`src/rtl/pr_hrav_pkg.sv`:
```
// pr_hrav_pkg: shared state encoding and core count for the reconfiguration scheduler
package pr_hrav_pkg;
   localparam int NCORES = 2;
   typedef enum logic [2:0] {IDLE, DRAIN, LOAD, RST_POST, DONE} state_e;
endpackage

```
`src/rtl/pr_hrav_reconfig_scheduler_if.sv`:
```
// pr_hrav_reconfig_scheduler_if: request, ICAP and per-core control bundle of the scheduler
interface pr_hrav_reconfig_scheduler_if;
   import pr_hrav_pkg::*;
   logic [NCORES-1:0] reconf_req, core_idle, core_enb, core_reset, axis_lp, reconf_ack, reconf_err;
   logic icap_done, icap_error, icap_start, icap_sel, busy;
   modport master (
      output reconf_req, core_idle, icap_done, icap_error,
      input  icap_start, icap_sel, core_enb, core_reset, axis_lp, reconf_ack, reconf_err, busy
   );
   modport slave (
      input  reconf_req, core_idle, icap_done, icap_error,
      output icap_start, icap_sel, core_enb, core_reset, axis_lp, reconf_ack, reconf_err, busy
   );
endinterface

```
`src/rtl/pr_hrav_reconfig_scheduler.sv`:
```
// pr_hrav_reconfig_scheduler: serialises partial reconfiguration of two cores through one ICAP
// (drain -> load -> post-load reset -> re-enable), with round-robin arbitration.
module pr_hrav_reconfig_scheduler
   import pr_hrav_pkg::*;
#(
   parameter int DRAIN_TIMEOUT = 1024,
   parameter int RESET_CYCLES  = 16
) (
   input logic ACLK,
   input logic RESETN,
   pr_hrav_reconfig_scheduler_if.slave bus
);
   localparam logic [15:0] DRAIN_LAST = 16'(DRAIN_TIMEOUT - 1);
   localparam logic [15:0] RST_LAST   = 16'(RESET_CYCLES - 1);

   state_e state_q, state_d;
   logic sel_q, sel_d, ptr_q, ptr_d, grant;
   logic icap_start_q, icap_start_d, icap_sel_q, icap_sel_d, busy_q, busy_d;
   logic [15:0] cnt_q, cnt_d;
   logic [NCORES-1:0] enb_q, enb_d, rst_q, rst_d, lp_q, lp_d, ack_q, ack_d, err_q, err_d;

   assign grant = bus.reconf_req[ptr_q] ? ptr_q : ~ptr_q;

   always_ff @(posedge ACLK or negedge RESETN) begin
      if (!RESETN) begin
         state_q <= IDLE;
         sel_q   <= 1'b0;
         cnt_q   <= '0;
      end else begin
         state_q <= state_d;
         sel_q   <= sel_d;
         cnt_q   <= cnt_d;
      end
   end

   // icap_error wins over a same-cycle icap_done
   always_comb begin
      state_d = state_q;
      sel_d   = sel_q;
      case (state_q)
         IDLE: begin
            state_d = |bus.reconf_req ? DRAIN : IDLE;
            sel_d   = |bus.reconf_req ? grant : sel_q;
         end
         DRAIN:    state_d = bus.core_idle[sel_q] ? LOAD : (cnt_q == DRAIN_LAST) ? IDLE : DRAIN;
         LOAD:     state_d = bus.icap_error ? IDLE : bus.icap_done ? RST_POST : LOAD;
         RST_POST: state_d = (cnt_q == RST_LAST) ? DONE : RST_POST;
         default:  state_d = IDLE;
      endcase
      cnt_d = (state_d != state_q) ? '0 : (&cnt_q ? cnt_q : cnt_q + 16'd1);
   end

   // Outputs are computed from the transition so that they register in step with the state.
   // A failed load leaves the core's reset/disable/isolate bits set, which is the quarantine.
   always_comb begin
      enb_d        = enb_q;
      rst_d        = rst_q;
      lp_d         = lp_q;
      ack_d        = '0;
      err_d        = '0;
      ptr_d        = (state_q == DONE) ? ~sel_q : ptr_q;
      icap_start_d = 1'b0;
      icap_sel_d   = icap_sel_q;
      busy_d       = state_d != IDLE;
      if (state_q == IDLE && state_d == DRAIN) begin
         lp_d[sel_d]  = 1'b1;
         enb_d[sel_d] = 1'b0;
      end
      if (state_q == DRAIN && state_d == LOAD) begin
         rst_d[sel_q] = 1'b1;
         icap_start_d = 1'b1;
         icap_sel_d   = sel_q;
      end
      if (state_q == DRAIN && state_d == IDLE) begin
         lp_d[sel_q]  = 1'b0;
         enb_d[sel_q] = 1'b1;
         err_d[sel_q] = 1'b1;
      end
      if (state_q == LOAD && state_d == IDLE) err_d[sel_q] = 1'b1;
      if (state_q == RST_POST && state_d == DONE) begin
         rst_d[sel_q] = 1'b0;
         enb_d[sel_q] = 1'b1;
         lp_d[sel_q]  = 1'b0;
         ack_d[sel_q] = 1'b1;
      end
   end

   always_ff @(posedge ACLK or negedge RESETN) begin
      if (!RESETN) begin
         enb_q        <= '1;
         rst_q        <= '0;
         lp_q         <= '0;
         ack_q        <= '0;
         err_q        <= '0;
         ptr_q        <= 1'b0;
         icap_start_q <= 1'b0;
         icap_sel_q   <= 1'b0;
         busy_q       <= 1'b0;
      end else begin
         enb_q        <= enb_d;
         rst_q        <= rst_d;
         lp_q         <= lp_d;
         ack_q        <= ack_d;
         err_q        <= err_d;
         ptr_q        <= ptr_d;
         icap_start_q <= icap_start_d;
         icap_sel_q   <= icap_sel_d;
         busy_q       <= busy_d;
      end
   end

   assign bus.core_enb   = enb_q;
   assign bus.core_reset = rst_q;
   assign bus.axis_lp    = lp_q;
   assign bus.reconf_ack = ack_q;
   assign bus.reconf_err = err_q;
   assign bus.icap_start = icap_start_q;
   assign bus.icap_sel   = icap_sel_q;
   assign bus.busy       = busy_q;
endmodule
```
`src/flat_wrapper.sv`:
```
// flat-port wrapper written by rule: the top's interface ports become plain ports
module pr_hrav_reconfig_scheduler_flat import pr_hrav_pkg::*;
#(
   parameter int DRAIN_TIMEOUT = 1024,
   parameter int RESET_CYCLES  = 16
)
  (ACLK, RESETN, bus_reconf_req, bus_core_idle, bus_icap_done, bus_icap_error, bus_icap_start, bus_icap_sel, bus_core_enb, bus_core_reset, bus_axis_lp, bus_reconf_ack, bus_reconf_err, bus_busy);
  pr_hrav_reconfig_scheduler_if bus_i ();
  input logic ACLK;
  input logic RESETN;
  input wire logic [$bits(bus_i.reconf_req)-1:0] bus_reconf_req;
  input wire logic [$bits(bus_i.core_idle)-1:0] bus_core_idle;
  input wire logic [$bits(bus_i.icap_done)-1:0] bus_icap_done;
  input wire logic [$bits(bus_i.icap_error)-1:0] bus_icap_error;
  output wire logic [$bits(bus_i.icap_start)-1:0] bus_icap_start;
  output wire logic [$bits(bus_i.icap_sel)-1:0] bus_icap_sel;
  output wire logic [$bits(bus_i.core_enb)-1:0] bus_core_enb;
  output wire logic [$bits(bus_i.core_reset)-1:0] bus_core_reset;
  output wire logic [$bits(bus_i.axis_lp)-1:0] bus_axis_lp;
  output wire logic [$bits(bus_i.reconf_ack)-1:0] bus_reconf_ack;
  output wire logic [$bits(bus_i.reconf_err)-1:0] bus_reconf_err;
  output wire logic [$bits(bus_i.busy)-1:0] bus_busy;
  assign bus_i.reconf_req = bus_reconf_req;
  assign bus_i.core_idle = bus_core_idle;
  assign bus_i.icap_done = bus_icap_done;
  assign bus_i.icap_error = bus_icap_error;
  assign bus_icap_start = bus_i.icap_start;
  assign bus_icap_sel = bus_i.icap_sel;
  assign bus_core_enb = bus_i.core_enb;
  assign bus_core_reset = bus_i.core_reset;
  assign bus_axis_lp = bus_i.axis_lp;
  assign bus_reconf_ack = bus_i.reconf_ack;
  assign bus_reconf_err = bus_i.reconf_err;
  assign bus_busy = bus_i.busy;
  pr_hrav_reconfig_scheduler #(.DRAIN_TIMEOUT(DRAIN_TIMEOUT), .RESET_CYCLES(RESET_CYCLES)) u_core (.ACLK(ACLK), .RESETN(RESETN), .bus(bus_i));
endmodule
```
`config.mk`:
```
export PLATFORM = ihp-sg13g2
export DESIGN_NAME = pr_hrav_reconfig_scheduler_flat
export DESIGN_NICKNAME = d
export VERILOG_FILES = /design/src/rtl/pr_hrav_pkg.sv /design/src/rtl/pr_hrav_reconfig_scheduler_if.sv /design/src/rtl/pr_hrav_reconfig_scheduler.sv /design/src/flat_wrapper.sv
export SDC_FILE = /design/constraint.sdc
export NUM_CORES = 1
export LEC_CHECK = 0
export BUFFER_PORTS_ARGS = -buffer_cell sg13g2_buf_2
export CAP_MARGIN = 10
export CORE_MARGIN = 20
export CORE_UTILIZATION = 51
export DETAILED_ROUTE_END_ITERATION = 16
export PLACE_DENSITY = 0.83
export SLEW_MARGIN = 20
export SYNTH_ARGS = -nofsm -noshare
export SYNTH_HDL_FRONTEND = slang
export SYNTH_SLANG_ARGS = --single-unit
```
`constraint.sdc`:
```
create_clock -name ACLK -period 1.3 [get_ports ACLK]
set_input_delay 0.26 -clock ACLK [delete_from_list [all_inputs] [get_ports ACLK]]
set_output_delay 0.26 -clock ACLK [all_outputs]
set_load 0.05 [all_outputs]
```
# After elaboration in Yosys (flattened, before gate mapping)
# Cells that the tools add are included.
dict set report word_totals {
  reg_bits 34
  latchBits 0
  mem_bits_rw 0
  mem_bits_ro 0
  input_bits 8
  output_inout_bits 13
  elab_cells 86
  mem_count 0
}
dict set report op_classes {
  n_addsub 1
  mul 0
  n_div 0
  magnitude_cmp 5
  eq_ne 11
  n_shift 0
  mux 32
  bitwise_logic 13
  reduce_logical 12
}
# operator count
set ops {}
lappend ops {{16-bit 2-to-1 mux} 2}
lappend ops {{2-bit 2-to-1 mux} 11}
lappend ops {{16-bit by 1-bit adder with 16-bit output (second input constant)} 1}
lappend ops {{16-bit by 10-bit equality test with 1-bit output (second input constant)} 1}
lappend ops {{16-bit by 4-bit equality test with 1-bit output (second input constant)} 1}
lappend ops {{16-bit AND reduction} 1}
lappend ops {{1-bit 2-to-1 mux} 13}
lappend ops {{3-bit one-hot mux with 4 select lines} 1}
lappend ops {{2-bit OR} 5}
lappend ops {{3-bit by 2-bit equality test with 1-bit output (second input constant)} 3}
lappend ops {{3-bit 2-to-1 mux} 3}
lappend ops {{2-bit bitwise AND} 4}
lappend ops {{1-bit logical AND} 7}
lappend ops {{3-bit by 1-bit equality test with 1-bit output (second input constant)} 2}
lappend ops {{3-bit equality test (second input constant)} 2}
lappend ops {{3-bit zero test} 2}
lappend ops {{1-bit by 2-bit less-than comparator with 1-bit output (second input constant)} 3}
lappend ops {{2-bit inverter} 2}
lappend ops {{3-bit != test} 1}
lappend ops {{3-bit nonzero test} 1}
lappend ops {{1-bit demux with 1-bit select} 2}
lappend ops {{1-bit >= comparator (second input constant)} 2}
lappend ops {{2-bit by 1-bit != test with 1-bit output (second input constant)} 1}
lappend ops {{1-bit inverter} 2}
lappend ops {{2-bit OR reduction} 1}

# Logic depth before layout (Yosys ltp)
# Gate-level depths: netlist of run 1.
dict set report depth {
  depth_word 16
  ltp_mapped 7
  mapped_depth_nobuf 5
}

# Worst setup path before layout of run 1
# No wires, ideal clock.
dict set report synth_path {
  path_type {reg2reg}
  from {reg u_core.cnt_q[0]}
  to {reg u_core.cnt_q[14]}
  t_arrival_ns 1.174
  required_time_ns 1.178
  path_slack_ns 0.005
  stages_incl_launch_ff 6
  path_buffers 0
  period_less_slack_ns 1.295
  cell_sequence {dfrbpq_1 nand4_1 nor4_1 and2_1 mux2_2 nor2b_2}
}
dict set report synth_between {
  elab_chain_len 6
  word_cells_on_any_way 12
  classes_between {add/sub: 1; eq/ne: 4; mux: 6; reduce/logical: 1}
}
# element line
set synth_rtl {}
lappend synth_rtl {{start, declared} pr_hrav_reconfig_scheduler.sv:19} ;# logic [15:0] cnt_q, cnt_d;
lappend synth_rtl {{start signal, assigned} pr_hrav_reconfig_scheduler.sv:32} ;# cnt_q <= cnt_d;
lappend synth_rtl {{16-bit by 10-bit equality test with 1-bit output} pr_hrav_reconfig_scheduler.sv:45} ;# DRAIN: state_d = bus.core_idle[sel_q] ? LOAD : (cnt_q == DRAIN_LAST) ? IDLE : DRAIN;
lappend synth_rtl {{1-bit 2-to-1 mux} pr_hrav_reconfig_scheduler.sv:45}
lappend synth_rtl {{3-bit 2-to-1 mux} pr_hrav_reconfig_scheduler.sv:45}
lappend synth_rtl {{3-bit one-hot mux with 4 select lines} pr_hrav_reconfig_scheduler.sv:40} ;# case (state_q)
lappend synth_rtl {{3-bit != test} pr_hrav_reconfig_scheduler.sv:50} ;# cnt_d = (state_d != state_q) ? '0 : (&cnt_q ? cnt_q : cnt_q + 16'd1);
lappend synth_rtl {{2-bit by 1-bit != test with 1-bit output (no source line) / 16-bit 2-to-1 mux (equally long branches)} -}
# Parallel ways exist; a longest one is shown, timed or not. The select of a mux whose other input is x is not followed.
# A chain may end at the register's enable or synchronous reset.

# Final worst setup path of run 1
dict set report layout_path {
  from {reg u_core.cnt_q[3]}
  to {reg u_core.cnt_q[11]}
}
# The elaborated chain is that of the path after synthesis.

==> PnR_summary.wiki, run 1 <==
{| class="wikitable"
! Metric !! Value
|-
| Status || completed
|-
| Max-fanout violation count || 0
|-
| Clock root buffer || sg13g2_buf_4
|-
| Mean Syn Cell Area || 17.4 um^2
|-
| Std cell rows || 19
|-
| Antenna Diode Count || 0
|-
| Setup TNS || 0 ps
|-
| Routability cong. || 0.488
|-
| Number of global-route vias before repair || 1377
|-
| First-pass GRT wire length || 8.38 mm
|-
| Final hold violation count || 0
|-
| Horizontal die dimension || 116 um
|-
| Number of register bits inferred by synthesis || 34
|-
| Area fraction of the dominant cell type after synthesis || 56.3%
|-
| Metal2 WL || 2.98 mm
|-
| Worst hold path depth || 3
|-
| Crit path capture type || flop
|-
| Metal4 usage in global routing || 0.245%
|-
| Routed vias || 1452
|-
| Wire length on Metal3 || 2.02 mm
|-
| Skew final || 5.79 ps
|-
| DPL Wire Length || 3.96 mm
|-
| Clock tree from TritonCTS || done
|-
| Post-Layout Cell Count || 231
|-
| Actual transition at the worst max-transition pin || 277 ps
|-
| Die Footprint || 13500 um^2
|-
| Tap Cells || 0
|-
| Area of the mapped netlist || 2960 um^2
|-
| Leak Pwr || 141 nW
|-
| Number of vias per cell after detailed routing || 6.29
|-
| Antenna violations before repair || 0
|-
| Normalized max-slew margin || 88.9%
|-
| Synth area leader || sg13g2_dfrbpq_1
|-
| Class of the tightest hold or removal check || in2reg
|-
| Post-layout minimum cycle time || 1230 ps
|-
| Worst voltage drop across the vdd grid || 4.78 mV
|-
| Overall fraction of global-route tracks in use || 5.53%
|-
| Routed length on Metal4 || 319 um
|-
| Worst endpoint data arrival time || 1320 ps
|-
| Proportion of layout cells with a drive suffix above 1 || 16.9%
|-
| Cts bufs inserted || 9
|-
| Instance count after placement with tap cells included || 201
|-
| Gr busiest metal || Metal2
|-
| H-tree lvl count || 3
|-
| Period utilisation layout || 94.4%
|-
| Pin count of the biggest net entering global routing || 9
|-
| Post-Synthesis Cells || 170
|-
| Final worst-path setup slack || 72.2 ps
|-
| Path type of the worst setup path || reg2reg
|-
| Number of maximum-capacitance violations || 0
|-
| Placed inst area || 3220 um^2
|-
| Layout filler cell count || 259
|-
| Data required time at the worst endpoint || 1390 ps
|-
| Die height || 116 um
|-
| Clock slew at reported path FFs || 40 ps
|-
| Final Setup Violations || 0
|-
| P&R area growth vs syn || 18.8%
|-
| Clock tree buffer depth || 2
|-
| Leading post-synthesis cells by cell area || sg13g2_dfrbpq_1 (56%), sg13g2_a21oi_1 (6.1%), sg13g2_nor2_1 (3.4%)
|-
| Final cell area excluding filler cells || 3510 um^2
|-
| Maximum clock rate || 0.814 GHz
|-
| Number of library cell types mapped by synthesis || 28
|-
| Worst r2r path cells || 7
|-
| Average routed wire per standard cell || 23.0 um
|-
| Buffers on Ports || 20
|-
| Power density of the placed cells || 543 nW/um^2
|-
| Most common cell after layout, fill and taps aside || sg13g2_dfrbpq_1
|-
| Leading cell types in the layout, fill and taps excluded || sg13g2_dfrbpq_1 (31), sg13g2_buf_1 (28), sg13g2_buf_2 (22)
|-
| I/O pin cnt || 21
|-
| Maximum fanout encountered on the critical timing path || 6
|-
| Placement Setup Slack || -40.3 ps
|-
| Antenna-violating nets left || 0
|-
| Clock tree sinks || 34
|-
| Floorplan core area || 5450 um^2
|-
| Category of the worst setup path launch point || flop
|-
| Latest clock arrival within the worst-skew pair || 220 ps
|-
| Iteration-0 DRC Markers || 138
|-
| Metal3 global-route usage || 7.06%
|-
| Yosys warning total || 1
|-
| Effective utilization at floorplan || 54.3%
|-
| Number of design rule violations left after detail routing || 0
|-
| Net Count, Synth || 178
|-
| Part of the Yosys area used for sequential elements || 56.3%
|-
| Metal2 demand-to-capacity share in global routing || 16.1%
|-
| Final-stage net count || 235
|-
| Pre-Repair DR Iteration Count || 4
|-
| Congestion Overflow GR || 0
|-
| Total detailed-routing wirelength || 5.32 mm
|-
| Overall power of the completed layout || 1.91 mW
|-
| Max Transition Viols Final || 0
|}
-- power breakdown --
part / switching (mW) / internal [mW] / total, mW
clock: 0.252 / 0.267 / 0.519
sequential: 0 / 1.36 / 1.36
combinational: 0.0208 / 0.0102 / 0.0310
-- kinds of logic after synthesis --
| group | synth area share, % |
|---|---|
| compound gates | 10.5 |
| xor+xnor | 3.93 |
| buf+inv | 3.01 |
| simple gates | 23.7 |
| mux | 2.52 |
| flops | 56.3 |
-- cell usage after synthesis --
library cell	n
sg13g2_a21o_1	3
sg13g2_a21oi_1	20
sg13g2_a221oi_1	1
sg13g2_a22oi_1	3
sg13g2_and2_1	6
sg13g2_and3_1	1
sg13g2_and4_1	1
sg13g2_buf_1	4
sg13g2_dfrbpq_1	34
sg13g2_inv_1	11
sg13g2_mux2_1	3
sg13g2_mux2_2	1
sg13g2_nand2_1	12
sg13g2_nand2b_1	6
sg13g2_nand3_1	9
sg13g2_nand4_1	5
sg13g2_nor2_1	14
sg13g2_nor2b_1	4
sg13g2_nor2b_2	1
sg13g2_nor3_1	5
sg13g2_nor3_2	1
sg13g2_nor4_1	6
sg13g2_o21ai_1	5
sg13g2_or2_1	4
sg13g2_or3_1	1
sg13g2_or4_1	1
sg13g2_xnor2_1	6
sg13g2_xor2_1	2
-- critical path, cell delays in order, from the launching register on --
cell and delay [ps]:
sg13g2_dfrbpq_2 190, sg13g2_nand4_1 130, sg13g2_buf_2 110, sg13g2_buf_2 80, sg13g2_nor3_2 170, sg13g2_nand3_1 160, sg13g2_mux2_1 160, sg13g2_nor2b_1 90
-- repair_timing --
action	4_1_cts	5_1_grt
hold buffers	0	0
gates resized for setup	1	6
pin swaps	5	4
setup endpoints to repair	6	21
setup buffers	9	6
-- path summary, 6_finish.rpt --
kind / startpoint / to / slack, ps
worst max register to register: u_core.cnt_q[3] / u_core.cnt_q[11] / 70
worst max-delay path: u_core.cnt_q[3] / u_core.cnt_q[11] / 70
min in group asynchronous: RESETN / u_core.cnt_q[0] / 290
worst min-delay path: bus_reconf_req[1] / u_core.bus.axis_lp[1] / 270
worst min register to register: u_core.bus.core_reset[1] / u_core.bus.core_reset[1] / 290
max in group asynchronous: RESETN / u_core.cnt_q[14] / 720
-- registers in the layout (all words and copies together) (netlist names) --
signal	count
u_core.bus.axis_lp	2
u_core.bus.busy	1
u_core.bus.core_enb	2
u_core.bus.core_reset	2
u_core.bus.icap_sel	1
u_core.bus.icap_start	1
u_core.bus.reconf_ack	2
u_core.bus.reconf_err	2
u_core.cnt_q	16
u_core.ptr_q	1
u_core.sel_q	1
u_core.state_q	3
-- layout make-up --
class / count / area, um^2 / share of cell area [%]
repair buffers: 50 / 403 / 11.5
clock inverters: 6 / 32.7 / 0.929
inverters: 11 / 59.9 / 1.70
flip-flops and latches: 34 / 1670 / 47.5
multi-input cells: 121 / 1220 / 34.6
clock buffers: 9 / 131 / 3.72
-- metrics by stage --
step	utilization (%)	hold WS, ps
after floorplan	-	280
after global routing	64.5	251
after detailed placement	59.1	278
final	64.5	266
after global placement	59.1	275
after CTS	63.4	256
-- layer usage --
layer	up-vias	share of wire (%)
Metal1	739	-
Metal2	653	56
Metal3	60	38
Metal4	0	6.0
Metal5	-	0
(Power assumes the default switching activity.)
==> inputs of run 2 (changes only) <==
MAX_ROUTING_LAYER = Metal4   (was unset)
==> run 2 against run 1 <==
Power about the same. Critical endpoint is now u_core.bus.core_enb[0]. Critical path depth stayed put. Non-clock buffer count is the same. Utilization unchanged. Design area did not move. Largest cell class unchanged. Clock skew barely moved.
==> PnR_summary.wiki, run 2 (same netlist as run 1, synthesis figures left out) <==
{| class="wikitable"
! Metric !! Value
|-
| Status || completed
|-
| Maximum clock rate || 0.822 GHz (+0.86%)
|-
| Cts bufs inserted || 9 (unchanged)
|-
| Floorplan core area || 5450 um^2 (unchanged)
|-
| Final Setup Violations || 0 (unchanged)
|-
| Antenna violations before repair || 0 (unchanged)
|-
| Effective utilization at floorplan || 54.3% (unchanged)
|-
| Max Transition Viols Final || 0 (unchanged)
|-
| Min-delay src || bus_reconf_req[1]
|-
| Std cell rows || 19 (unchanged)
|-
| Setup TNS || 0 ps (unchanged)
|-
| P&R area growth vs syn || 18.8% (unchanged)
|-
| First-pass GRT wire length || 8.39 mm (about the same)
|-
| Leading cell types in the layout, fill and taps excluded || sg13g2_dfrbpq_1 (31), sg13g2_buf_1 (28), sg13g2_buf_2 (22)
|-
| Data required time at the worst endpoint || 1400 ps (about the same)
|-
| Horizontal die dimension || 116 um (unchanged)
|-
| Number of vias per cell after detailed routing || 6.26 (-0.48%)
|-
| H-tree lvl count || 3 (unchanged)
|-
| Largest register by flop count || u_core.cnt_q
|-
| Worst R2R Start || u_core.cnt_q[3]
|-
| R2r endpoint || u_core.bus.core_enb[0]
|-
| Die Footprint || 13500 um^2 (unchanged)
|-
| DPL Wire Length || 3.96 mm (unchanged)
|-
| Clock tree buffer depth || 2 (unchanged)
|-
| Clock tree from TritonCTS || done
|-
| Normalized max-slew margin || 89.0% (about the same)
|-
| Maximum fanout encountered on the critical timing path || 6 (unchanged)
|-
| Skew final || 6.20 ps (+0.417 ps)
|-
| Congestion Overflow GR || 0 (unchanged)
|-
| Period utilisation layout || 93.6% (-0.81 points)
|-
| Registers with the most flip-flops || u_core.cnt_q (16), u_core.state_q (3)
|-
| Max reg flops || 16 (unchanged)
|-
| Path type of the worst setup path || reg2reg
|-
| Clock slew at reported path FFs || 40 ps (about the same)
|-
| Worst r2r path cells || 7 (unchanged)
|-
| Tap Cells || 0 (unchanged)
|-
| Antenna-violating nets left || 0 (unchanged)
|-
| Worst endpoint data arrival time || 1320 ps (about the same)
|-
| Routability cong. || 0.585 (+20%)
|-
| Max-fanout violation count || 0 (unchanged)
|-
| Post-cts hold buffer count || 0 (unchanged)
|-
| Clock tree sinks || 34 (unchanged)
|-
| Proportion of layout cells with a drive suffix above 1 || 16.9% (unchanged)
|-
| Number of global-route vias before repair || 1379 (+0.15%)
|-
| Actual transition at the worst max-transition pin || 275 ps (-2.20 ps)
|-
| I/O pin cnt || 21 (unchanged)
|-
| Antenna Diode Count || 0 (unchanged)
|-
| Layout filler cell count || 259 (unchanged)
|-
| Final hold violation count || 0 (unchanged)
|-
| Pre-Repair DR Iteration Count || 4 (unchanged)
|-
| Crit path launch || u_core.cnt_q[3]
|-
| Pin count of the biggest net entering global routing || 9 (unchanged)
|-
| Category of the worst setup path launch point || flop
|-
| Power density of the placed cells || 543 nW/um^2 (about the same)
|-
| Latest clock arrival within the worst-skew pair || 220 ps (about the same)
|-
| Worst voltage drop across the vdd grid || 4.80 mV (+0.50%)
|-
| Iteration-0 DRC Markers || 140 (+1.4%)
|-
| Final-stage net count || 235 (unchanged)
|-
| Total detailed-routing wirelength || 5.29 mm (-0.55%)
|-
| Buffers on Ports || 20 (unchanged)
|-
| Number of maximum-capacitance violations || 0 (unchanged)
|-
| Number of design rule violations left after detail routing || 0 (unchanged)
|-
| Most common cell after layout, fill and taps aside || sg13g2_dfrbpq_1
|-
| Clock root buffer || sg13g2_buf_4
|-
| Routed vias || 1445 (-0.48%)
|-
| Leak Pwr || 141 nW (unchanged)
|-
| Crit path capture type || flop
|-
| Overall fraction of global-route tracks in use || 7.74% (+2.2 points)
|-
| Average routed wire per standard cell || 22.9 um (-0.55%)
|-
| Util after Layout || 64.5% (unchanged)
|-
| Die height || 116 um (unchanged)
|-
| Class of the tightest hold or removal check || in2reg
|-
| Critical path endpoint || u_core.bus.core_enb[0]
|-
| Post-layout minimum cycle time || 1220 ps (-10.5 ps)
|-
| Flop-to-flop setup slack || 80 ps (about the same)
|}
## run 2: critical path: stages, from the launching register on
cell             delay [ps]
sg13g2_dfrbpq_2         190
sg13g2_nand4_1          130
sg13g2_buf_2            120
sg13g2_buf_2             80
sg13g2_nor3_2           170
sg13g2_nand4_1          210
sg13g2_a21oi_1          150
sg13g2_a21oi_1           50
## run 2: per-stage QoR
stage / cells / total power [mW] / hold slack [ps] / worst slack [ps] / cell area [um^2]
finish: 231 / 1.91 / 269 / 82.7 / 3510
global route: 231 / 1.96 / 251 / -10.7 / 3510
CTS: 225 / 1.92 / 256 / 3.43 / 3450
detailed placement: 201 / 1.40 / 278 / -40.3 / 3220
global placement: 201 / 1.40 / 275 / 53.6 / 3220
floorplan: 170 / 1.38 / 280 / 4.52 / 2960
## run 2: final cells by class
type                       count  area (um^2)  share of cell area, %
clock buffer                   9          131                   3.72
clock inverter                 6         32.7                  0.929
inverter                      11         59.9                   1.70
multi-input combinational    121         1220                   34.6
sequential                    34         1670                   47.5
timing repair buffer          50          403                   11.5
## run 2: what timing repair did
| action | 4_1_cts | 5_1_grt |
|---|---|---|
| endpoints found under the setup margin | 6 | 21 |
| pin swaps | 5 | 4 |
| setup buffers | 9 | 6 |
| resized for setup | 1 | 6 |
## run 2: worst min-delay path by stage
stage / to / cells after the start
after floorplan: u_core.cnt_q[15] / 2
after global placement: u_core.bus.axis_lp[1] / 2
after detailed placement: u_core.bus.core_reset[1] / 2
after CTS: u_core.bus.axis_lp[1] / 3
after global routing: u_core.bus.axis_lp[1] / 3
final: u_core.bus.axis_lp[1] / 3
## run 2: metal layers
metal	wire length, um	vias to the layer above	share of wire, %	track usage, %
Metal2	2910	640	55	16.2
Metal3	2010	67	38	7.03
Metal4	364	0	6.9	0.245
Metal1	-	738	-	-
Metal5	0	-	0	-
## run 2: report_power, final
part	internal, mW	switching (mW)	total, mW
registers	1.36	0	1.36
logic	0.0102	0.0209	0.0312
clock network	0.267	0.251	0.518
